## config.mk

```make
export PLATFORM = asap7
export DESIGN_NAME = pong_game_controller
export DESIGN_NICKNAME = d
export VERILOG_FILES = /design/src/rtl/pong_game_pkg.sv /design/src/rtl/pong_game_controller_tick_countdown.sv /design/src/rtl/pong_game_controller.sv
export SDC_FILE = /design/constraint.sdc
export NUM_CORES = 1
export LEC_CHECK = 0
export CELL_PAD_IN_SITES_DETAIL_PLACEMENT = 1
export CELL_PAD_IN_SITES_GLOBAL_PLACEMENT = 1
export CORE_MARGIN = 1.5
export CORE_UTILIZATION = 30
export CORNER = TC
export DETAILED_ROUTE_END_ITERATION = 7
export DONT_BUFFER_PORTS = 1
export PLACE_DENSITY = 0.65
export SETUP_SLACK_MARGIN = 15.0
export SLEW_MARGIN = 20
export SYNTH_ARGS = -nofsm -noshare
export SYNTH_HDL_FRONTEND = slang
export SYNTH_SLANG_ARGS = --single-unit
```

## constraint.sdc

```tcl
# times in ps, capacitances in fF
create_clock -name i_CLK -period 290 [get_ports i_CLK]
set_input_delay 29 -clock i_CLK [delete_from_list [all_inputs] [get_ports i_CLK]]
set_output_delay 29 -clock i_CLK [all_outputs]
set_load 1 [all_outputs]
```

## src/rtl/pong_game_pkg.sv

```systemverilog
// Shared definitions for the pong match controller: state encoding, key
// codes, serve/winner direction constants and a small sizing helper.
package pong_game_pkg;

   localparam int STATE_W = 3;

   localparam logic [STATE_W-1:0] ENC_IDLE      = 3'd0;
   localparam logic [STATE_W-1:0] ENC_SERVE     = 3'd1;
   localparam logic [STATE_W-1:0] ENC_PLAY      = 3'd2;
   localparam logic [STATE_W-1:0] ENC_POINT     = 3'd3;
   localparam logic [STATE_W-1:0] ENC_GAME_OVER = 3'd4;

   typedef enum logic [STATE_W-1:0] {
      ST_IDLE      = ENC_IDLE,
      ST_SERVE     = ENC_SERVE,
      ST_PLAY      = ENC_PLAY,
      ST_POINT     = ENC_POINT,
      ST_GAME_OVER = ENC_GAME_OVER
   } state_t;

   localparam logic [7:0] KEY_SPACE = 8'd32;
   localparam logic [7:0] KEY_W     = 8'd119;
   localparam logic [7:0] KEY_S     = 8'd115;
   localparam logic [7:0] KEY_I     = 8'd105;
   localparam logic [7:0] KEY_K     = 8'd107;

   // serve direction points at the player who conceded the last point
   localparam logic SERVE_TO_P1 = 1'b0;
   localparam logic SERVE_TO_P2 = 1'b1;

   localparam logic WINNER_P1 = 1'b0;
   localparam logic WINNER_P2 = 1'b1;

   function automatic int max_int(input int a, input int b);
      return (a > b) ? a : b;
   endfunction

endpackage

```

## src/rtl/pong_game_controller_tick_countdown.sv

```systemverilog
// Down-counter used for the serve hold-off and the optional point timeout.
// Load has priority over decrement; the count stops at zero.
module tick_countdown #(
   parameter int W = 8
) (
   input  logic         clk,
   input  logic         rst,
   input  logic         load,
   input  logic [W-1:0] load_value,
   input  logic         dec,
   output logic         zero
);

   logic [W-1:0] count;

   // count register: load, else decrement while non-zero
   always_ff @(posedge clk or posedge rst) begin
      if (rst) begin
         count <= '0;
      end else if (load) begin
         count <= load_value;
      end else if (dec && (count != '0)) begin
         count <= count - 1'b1;
      end
   end

   assign zero = (count == '0);

endmodule

```

## src/rtl/pong_game_controller.sv

```systemverilog
// Match-level pong controller on the 30 Hz game tick. Tracks both scores,
// detects the winner and sequences idle/serve/play/point/game-over, driving
// the ball engine controls. Optional build macro GAME_AUTO_SERVE_EN adds a
// timeout that leaves POINT automatically after AUTO_SERVE_TICKS ticks.
//
//   state     | meaning
//   ----------+---------------------------------------------------------
//   IDLE      | power-up, ball held at centre, wait for start key
//   SERVE     | ball held at centre for SERVE_TICKS ticks, then launch
//   PLAY      | rally in progress, scored pulses are counted
//   POINT     | rally over, ball held, wait for start key (or timeout)
//   GAME_OVER | someone reached WIN_SCORE, winner shown, start key resets
module pong_game_controller
   import pong_game_pkg::*;
#(
   parameter int SCORE_W          = 4,
   parameter int WIN_SCORE        = 7,
   parameter int SERVE_TICKS      = 60,
   parameter int START_KEY        = 32,
   parameter int AUTO_SERVE_TICKS = 150
) (
   input  logic               i_CLK,
   input  logic               i_RST,
   input  logic [7:0]         i_key_byte,
   input  logic               i_p1_scored,
   input  logic               i_p2_scored,
   output logic [2:0]         o_state,
   output logic               o_ball_enable,
   output logic               o_ball_reset,
   output logic               o_serve_dir,
   output logic [SCORE_W-1:0] o_p1_score,
   output logic [SCORE_W-1:0] o_p2_score,
   output logic               o_game_over,
   output logic               o_winner
);

   localparam int TIMER_W = $clog2(max_int(SERVE_TICKS, AUTO_SERVE_TICKS) + 1);
   localparam logic [TIMER_W-1:0] SERVE_LOAD = TIMER_W'(SERVE_TICKS - 1);
   localparam logic [SCORE_W-1:0] WIN_VAL    = SCORE_W'(WIN_SCORE);
   localparam logic [7:0]         START_VAL  = 8'(START_KEY);
`ifdef GAME_AUTO_SERVE_EN
   localparam logic [TIMER_W-1:0] AUTO_LOAD  = TIMER_W'(AUTO_SERVE_TICKS - 1);
`endif

   state_t               state;
   state_t               next_state;
   logic                 armed;
   logic                 start_evt;
   logic                 timer_load;
   logic [TIMER_W-1:0]   timer_load_value;
   logic                 timer_dec;
   logic                 timer_zero;

   logic [SCORE_W-1:0]   p1_score;
   logic [SCORE_W-1:0]   p2_score;
   logic [SCORE_W-1:0]   p1_next;
   logic [SCORE_W-1:0]   p2_next;
   logic                 serve_dir;
   logic                 dir_next;
   logic                 winner;
   logic                 winner_next;
   logic                 ball_enable;
   logic                 ball_reset;
   logic                 game_over;

   // a start key only counts after the byte has been seen at something else
   assign start_evt = armed && (i_key_byte == START_VAL);

   tick_countdown #(
      .W (TIMER_W)
   ) u_timer (
      .clk        (i_CLK),
      .rst        (i_RST),
      .load       (timer_load),
      .load_value (timer_load_value),
      .dec        (timer_dec),
      .zero       (timer_zero)
   );

   // next-state, score and timer control
   always_comb begin
      next_state       = state;
      p1_next          = p1_score;
      p2_next          = p2_score;
      dir_next         = serve_dir;
      winner_next      = winner;
      timer_load       = 1'b0;
      timer_load_value = SERVE_LOAD;
      timer_dec        = 1'b0;

      case (state)
         ST_IDLE: begin
            if (start_evt) next_state = ST_SERVE;
         end
         ST_SERVE: begin
            if (timer_zero) next_state = ST_PLAY;
            else            timer_dec  = 1'b1;
         end
         ST_PLAY: begin
            if (i_p1_scored && i_p2_scored) begin
               // simultaneous pulses: no point awarded
               next_state = ST_POINT;
            end else if (i_p1_scored) begin
               dir_next = SERVE_TO_P2;
               if (p1_score >= WIN_VAL - 1'b1) begin
                  p1_next     = WIN_VAL;
                  winner_next = WINNER_P1;
                  next_state  = ST_GAME_OVER;
               end else begin
                  p1_next    = p1_score + 1'b1;
                  next_state = ST_POINT;
               end
            end else if (i_p2_scored) begin
               dir_next = SERVE_TO_P1;
               if (p2_score >= WIN_VAL - 1'b1) begin
                  p2_next     = WIN_VAL;
                  winner_next = WINNER_P2;
                  next_state  = ST_GAME_OVER;
               end else begin
                  p2_next    = p2_score + 1'b1;
                  next_state = ST_POINT;
               end
            end
         end
         ST_POINT: begin
            if (start_evt) begin
               next_state = ST_SERVE;
`ifdef GAME_AUTO_SERVE_EN
            end else if (timer_zero) begin
               next_state = ST_SERVE;
            end else begin
               timer_dec = 1'b1;
`endif
            end
         end
         ST_GAME_OVER: begin
            if (start_evt) begin
               p1_next    = '0;
               p2_next    = '0;
               next_state = ST_SERVE;
            end
         end
         default: begin
            next_state = ST_IDLE;
         end
      endcase

      if (next_state != state) begin
         if (next_state == ST_SERVE) begin
            timer_load       = 1'b1;
            timer_load_value = SERVE_LOAD;
         end
`ifdef GAME_AUTO_SERVE_EN
         if (next_state == ST_POINT) begin
            timer_load       = 1'b1;
            timer_load_value = AUTO_LOAD;
         end
`endif
      end
   end

   // state register
   always_ff @(posedge i_CLK or posedge i_RST) begin
      if (i_RST) state <= ST_IDLE;
      else       state <= next_state;
   end

   // start-key arming: cleared on any state entry, set once the key leaves START_KEY
   always_ff @(posedge i_CLK or posedge i_RST) begin
      if (i_RST) begin
         armed <= 1'b0;
      end else if (next_state != state) begin
         armed <= 1'b0;
      end else if (i_key_byte != START_VAL) begin
         armed <= 1'b1;
      end
   end

   // registered match outputs, decoded from the state being entered
   always_ff @(posedge i_CLK or posedge i_RST) begin
      if (i_RST) begin
         p1_score    <= '0;
         p2_score    <= '0;
         serve_dir   <= SERVE_TO_P1;
         winner      <= WINNER_P1;
         ball_enable <= 1'b0;
         ball_reset  <= 1'b1;
         game_over   <= 1'b0;
      end else begin
         p1_score    <= p1_next;
         p2_score    <= p2_next;
         serve_dir   <= dir_next;
         winner      <= winner_next;
         ball_enable <= (next_state == ST_PLAY);
         ball_reset  <= (next_state != ST_PLAY);
         game_over   <= (next_state == ST_GAME_OVER);
      end
   end

   assign o_state       = state;
   assign o_ball_enable = ball_enable;
   assign o_ball_reset  = ball_reset;
   assign o_serve_dir   = serve_dir;
   assign o_p1_score    = p1_score;
   assign o_p2_score    = p2_score;
   assign o_game_over   = game_over;
   assign o_winner      = winner;

endmodule
```

==> metrics.csv, run 1 <==
metric;value;unit
first-pass GRT wire length;733;µm
status;complete, no violations;
CTS tree;built;
Post-Route Setup TNS;0;ps
maximum VDD drop;1.20;mV
CP Capture Type;flop;
post-route ant nets;0;
most frequent cells in the layout;31 x BUFx3, 26 x INVx1, 22 x DFFASRHQNx1, 22 x TIEHIx1, 13 x OR3x1;
Reg clk slew, reported paths;37;ps
crit start category;flop;
HPWL Detailed;352;µm
Max Cap Viol;0;
critical-path cell list;OR3x1 > OA21x2 > OA22x2 > AO32x2 > OR3x1 > AOI22x1;
worst path required time;321;ps
Crit Path Max Fanout;8;
Area Overhead vs Synth;30.1;%
root buffer cell;BUFx2;
WS Path Type;reg -> reg;
CP max stage delay;68;ps
worst hold path type;in -> reg;
minimum clock period;275;ps
vias per std cell;5.73;
die height;11.0;µm
H-tree levels;1;
fraction of layout cells with a size suffix above 1;0.312;
wire length on M3;231;µm
arrival time at the worst endpoint;306;ps
DR pass1 iterations;3;
Final Skew;5.57;ps
synthesized area per cell;0.132;µm²
placement-stage cell area;23.3;µm²
largest net degree at the start of global routing;16;
Clk pwr share;0.399;
Static Leak;23.5;nW
Top Ports;28;
gpl congestion;0.528;
Via Count;1490;
Detailed Route Iter0 Violations;17;
Core Region;62.6;µm²
die footprint;122;µm²
M4 wire length;29;µm
Hold Vio Cnt, Final;0;
site row count;29;
CTS Buffer Depth;2;
Inserted Clock Buffers;3;
Tightest Pin Transition;135;ps
GR Overflow Total;0;
gr usage total;0.0461;
net switching power;0.0000356;W
commonest non-fill, non-tap cell in the layout;BUFx3;
WL/cell;1.74;µm
Sink Count;22;
most frequent CP cell;OR3x1;
synthesis-stage register bit count;22;
Fmax;3640;MHz
Slowest-stage cell, CP;DFFASRHQNx1;
drt total wl;453;µm
P_int;0.0000896;W
Async SR Flop Fraction;1.00;
Comb power frac;0.086;
Power Density;4970;nW/µm²
final setup fails;0;
unique cell type count in the Yosys netlist;30;
Port Buffers;0;
Initial Util;0.309;
Tcrit/Tclk final;0.948;
Synth Flop Type;DFFASRHQNx1;
M2 Wirelength;177;µm
Seq/Total Area, Yosys;0.431;
ant diodes;0;
R2R Setup Slk;15;ps
final instance area;25.2;µm²
clock latency on the worst-skew pair;49;ps
Die Span X;11.0;µm
Fillers;400;
Final Slew Violations;0;
Max-slew headroom;0.577;
Synth Instances;147;
DRC;0;
Yosys warning total;1;
vias in the first global route;1483;
Switching Share;0.284;
RSZ-0062 raised after global routing;yes;
Layout Nets;215;
Synth Cell Area;19.4;µm²
sequential power share;0.515;
final cells by class:
type,instances,area [µm²],share of cell area
multi-input cells,89,9.36,0.372
inverters,27,1.21,0.0480
clock buffers,4,0.394,0.0156
well taps,58,1.69,0.0671
repair buffers,36,3.15,0.125
flip-flops and latches,22,8.34,0.331
tie cells,24,1.05,0.0417
Yosys cell counts, types with 2 or more instances:
cell         count  share of area
OR2x2            2         0.0090
AND5x1           2          0.012
NOR2x1           5          0.023
OA22x2           2          0.015
AND3x1           9          0.041
AO21x1           3          0.014
AOI211x1         2          0.018
NAND2x1         12          0.054
OR3x1           13          0.059
OAI21x1          4          0.024
AO32x1           4          0.024
DFFASRHQNx1     22           0.43
AOI21x1          7          0.042
AND4x1           3          0.016
AND2x2           3          0.014
BUFx2            6          0.023
OR5x1            2          0.012
INVx1           26          0.059
OR4x1            3          0.016
OA21x2           7          0.037
cell families after synthesis:
group / synth area share
AOI/OAI and AO/OA: 0.195
other: 0.00452
and+or+nand+nor: 0.270
DFF: 0.431
buffers and inverters: 0.0919
xor gates and xnor gates: 0.00828
routing by layer:
| layer | GRT usage | vias to the layer above | share of wire |
|---|---|---|---|
| M4 | 0.0160 | 17 | 0.064 |
| M1 | - | 583 | - |
| M6 | 0 | 0 | 0 |
| M2 | 0.0969 | 826 | 0.39 |
| M5 | 0.0115 | 0 | 0.033 |
| M7 | 0 | - | 0 |
| M3 | 0.0982 | 64 | 0.51 |
repair_timing:
item / in CTS / in global routing
setup endpoints to repair: 8 / 9
pin swaps: 3 / 8
gates resized for setup: 3 / 3
setup buffers: 3 / 8
hold buffers: 3 / 1
hold endpoints to repair: 16 / 1
state kept, by name, indices dropped and copies added (netlist names):
| signal | count |
|---|---|
| o_state | 2 |
| o_p2_score | 3 |
| o_ball_enable | 1 |
| o_ball_reset | 1 |
| o_game_over | 1 |
| u_timer.count | 8 |
| armed | 1 |
| o_winner | 1 |
| o_p1_score | 3 |
| o_serve_dir | 1 |
per-stage QoR:
| step | worst slack (ps) | instances | util | hold WS, ps | total power [W] |
|---|---|---|---|---|---|
| 2_1_floorplan | 8.84 | 169 | - | 39.7 | 0.0000749 |
| 3_3_place_gp | 6.51 | 241 | 0.373 | 40.4 | 0.0000761 |
| 3_5_place_dp | 0.520 | 241 | 0.373 | 40.7 | 0.0000762 |
| 4_1_cts | 14.2 | 251 | 0.388 | 2.17 | 0.000126 |
| 5_1_grt | 6.15 | 260 | 0.403 | 2.86 | 0.000130 |
| 6_report | 15.2 | 260 | 0.403 | 3.69 | 0.000125 |
worst max-delay path: cells and delay by family, from the launching register on:
family	cells	cell delay, ps
AOI/OAI and AO/OA	4	116
and+or+nand+nor	2	73
DFF	1	68
power groups by stage:
| stage | combinational (W) | clock, W | sequential, W |
|---|---|---|---|
| global placement | 0.00000918 | 0 | 0.0000669 |
| detailed placement | 0.00000928 | 0 | 0.0000669 |
| CTS | 0.0000103 | 0.0000516 | 0.0000645 |
| finish | 0.0000108 | 0.0000500 | 0.0000645 |
| floorplan | 0.00000815 | 0 | 0.0000667 |
| global route | 0.0000116 | 0.0000537 | 0.0000645 |
final timing paths:
path	cells after the start	end	from
min in group asynchronous	2	u_timer.count[3]$_DFFE_PP0P_	i_RST
max	6	u_timer.count[5]$_DFFE_PP0P_	o_p1_score[1]$_DFFE_PP0P_
min	4	o_winner$_DFFE_PP0P_	i_p1_scored
max in group asynchronous	3	o_p1_score[1]$_DFFE_PP0P_	i_RST
max reg2reg	6	u_timer.count[5]$_DFFE_PP0P_	o_p1_score[1]$_DFFE_PP0P_
min reg2reg	1	u_timer.count[7]$_DFFE_PP0P_	u_timer.count[7]$_DFFE_PP0P_
Note: power is estimated with default switching activity, not from simulation.
==> inputs of run 2 (changes only) <==
--- a/config.mk
+++ b/config.mk
@@ -10,6 +10,7 @@
 export CORE_MARGIN = 1.5
 export CORE_UTILIZATION = 30
 export CORNER = TC
+export CTS_BUF_LIST = BUFx8_ASAP7_75t_R
 export DETAILED_ROUTE_END_ITERATION = 7
 export DONT_BUFFER_PORTS = 1
 export PLACE_DENSITY = 0.65
==> metrics.csv, run 2 (synthesis results as in run 1) <==
metric;value;unit;change
ant diodes;0;;unchanged
Clk pwr share;0.504;;was 0.399
Initial Util;0.309;;unchanged
first-pass GRT wire length;721;µm;was 733 µm
Crit Path Max Fanout;3;;was 8
DR pass1 iterations;2;;was 3
Port Buffers;0;;unchanged
Die Span X;11.0;µm;unchanged
Reg clk slew, reported paths;17;ps;was 37 ps
arrival time at the worst endpoint;315;ps;was 306 ps
maximum VDD drop;1.65;mV;was 1.20 mV
status;complete, no violations;;unchanged
H-tree levels;1;;unchanged
Largest register FFs;8;;unchanged
gr usage total;0.0459;;was 0.0461
WS Path Type;reg -> reg;;unchanged
worst hold path type;in -> reg;;unchanged
net switching power;0.0000371;W;was 0.0000356 W
largest net degree at the start of global routing;16;;unchanged
RSZ-0062 raised after global routing;yes;;unchanged
clock latency on the worst-skew pair;47;ps;was 49 ps
fraction of layout cells with a size suffix above 1;0.286;;was 0.312
Final Non-Filler Cells;254;;was 260
Top Ports;28;;unchanged
Max Cap Viol;0;;unchanged
most frequent cells in the layout;27 x BUFx3, 26 x INVx1, 22 x DFFASRHQNx1, 22 x TIEHIx1, 13 x OR3x1;;was 31 x BUFx3, 26 x INVx1, 22 x DFFASRHQNx1, 22 x TIEHIx1, 13 x OR3x1
WL/cell;1.75;µm;was 1.74 µm
die footprint;122;µm²;unchanged
vias per std cell;5.91;;was 5.73
Power Density;6090;nW/µm²;was 4970 nW/µm²
placed cells;241;;unchanged
site row count;29;;unchanged
Comb power frac;0.066;;was 0.086
Final Skew;2.77;ps;was 5.57 ps
Post-Route Setup TNS;0;ps;unchanged
GR Overflow Total;0;;unchanged
HPWL Detailed;352;µm;unchanged
Switching Share;0.245;;was 0.284
Reg with most FFs;u_timer.count;;unchanged
Layout Nets;209;;was 215
Fmax;3670;MHz;was 3640 MHz
CTS tree;built;;unchanged
die height;11.0;µm;unchanged
pre-CTS setup slack;0.520;ps;unchanged
gpl congestion;0.528;;unchanged
Via Count;1501;;was 1,490
minimum clock period;272;ps;was 275 ps
Static Leak;22.9;nW;was 23.5 nW
Tightest Pin Transition;133;ps;was 135 ps
vias in the first global route;1460;;was 1,483
Detailed Route Iter0 Violations;10;;was 17
Hold Vio Cnt, Final;0;;unchanged
Final Slew Violations;0;;unchanged
post-route ant nets;0;;unchanged
Sink Count;22;;unchanged
P_int;0.000114;W;was 0.0000896 W
sequential power share;0.430;;was 0.515
Area Overhead vs Synth;28.5;%;was 30.1%
CTS Buffer Depth;2;;unchanged
Fillers;396;;was 400
Max-slew headroom;0.583;;was 0.577
DRC;0;;unchanged
Inserted Clock Buffers;3;;unchanged
worst path required time;333;ps;was 321 ps
final worst setup slack;17.8;ps;was 15.2 ps
final setup fails;0;;unchanged
commonest non-fill, non-tap cell in the layout;BUFx3;;unchanged
Tcrit/Tclk final;0.939;;was 0.948
root buffer cell;BUFx8;;was BUFx2
drt total wl;444;µm;was 453 µm
CP Capture Type;flop;;unchanged
crit start category;flop;;unchanged
Core Region;62.6;µm²;unchanged
[run 2: final cells by class]
| class | count | area [µm²] | area share |
|---|---|---|---|
| inverter | 27 | 1.21 | 0.0486 |
| tap | 58 | 1.69 | 0.0680 |
| multi-input combinational | 89 | 9.24 | 0.371 |
| timing repair buffer | 30 | 2.65 | 0.107 |
| tie | 24 | 1.05 | 0.0422 |
| clock buffer | 4 | 0.700 | 0.0281 |
| sequential | 22 | 8.34 | 0.335 |
[run 2: per-layer routing]
metal  global-route usage  part of all wire  wire (µm)  vias up
M5                 0.0155             0.036         16        0
M1                      -                 -          -      571
M3                 0.0952              0.50        222       77
M4                 0.0160             0.074         33       19
M7                      0                 0          0        -
M2                 0.0957              0.39        172      834
M6                      0                 0          0        0
[run 2: what timing repair did]
item                       4_1_cts  5_1_grt
pin swaps                        0        9
setup buffers                    0        7
gates resized for setup          2        2
hold buffers                     2        0
hold endpoints to repair        14        0
setup endpoints to repair        6        7
[run 2: path summary, 6_finish.rpt]
kind | start | to | slack (ps) | cells past startpoint
max | armed$_DFFE_PP0P_ | u_timer.count[1]$_DFFE_PP0P_ | 18 | 6
min reg2reg | u_timer.count[7]$_DFFE_PP0P_ | u_timer.count[7]$_DFFE_PP0P_ | 58 | 1
max in group asynchronous | i_RST | o_p1_score[1]$_DFFE_PP0P_ | 201 | 3
max reg2reg | armed$_DFFE_PP0P_ | u_timer.count[1]$_DFFE_PP0P_ | 18 | 6
min | i_p1_scored | o_serve_dir$_DFFE_PP0P_ | 7 | 2
min in group asynchronous | i_RST | u_timer.count[3]$_DFFE_PP0P_ | 11 | 2
[run 2: power groups by stage]
stage	registers [W]	clock network, W	logic (W)
3_5_place_dp	0.0000669	0	0.00000928
6_report	0.0000652	0.0000764	0.00000992
5_1_grt	0.0000652	0.0000796	0.0000108
4_1_cts	0.0000653	0.0000777	0.00000980
3_3_place_gp	0.0000669	0	0.00000918
2_1_floorplan	0.0000667	0	0.00000815
[run 2: worst max-delay path, stage by stage, from the launching register on]
cell and delay [ps]:
DFFASRHQNx1 61, OR5x1 55, BUFx3 23, OA22x2 28
OR3x1 34, OR3x1 32, OA211x2 36
[run 2: per-stage QoR]
stage / hold WS [ps] / area [µm²] / power, W / utilization
after detailed placement: 40.7 / 23.3 / 0.0000762 / 0.373
after floorplan: 39.7 / 20.3 / 0.0000749 / -
after global placement: 40.4 / 23.3 / 0.0000761 / 0.373
after global routing: 6.58 / 24.9 / 0.000156 / 0.398
final: 6.82 / 24.9 / 0.000151 / 0.398
after CTS: 6.98 / 24.2 / 0.000153 / 0.387
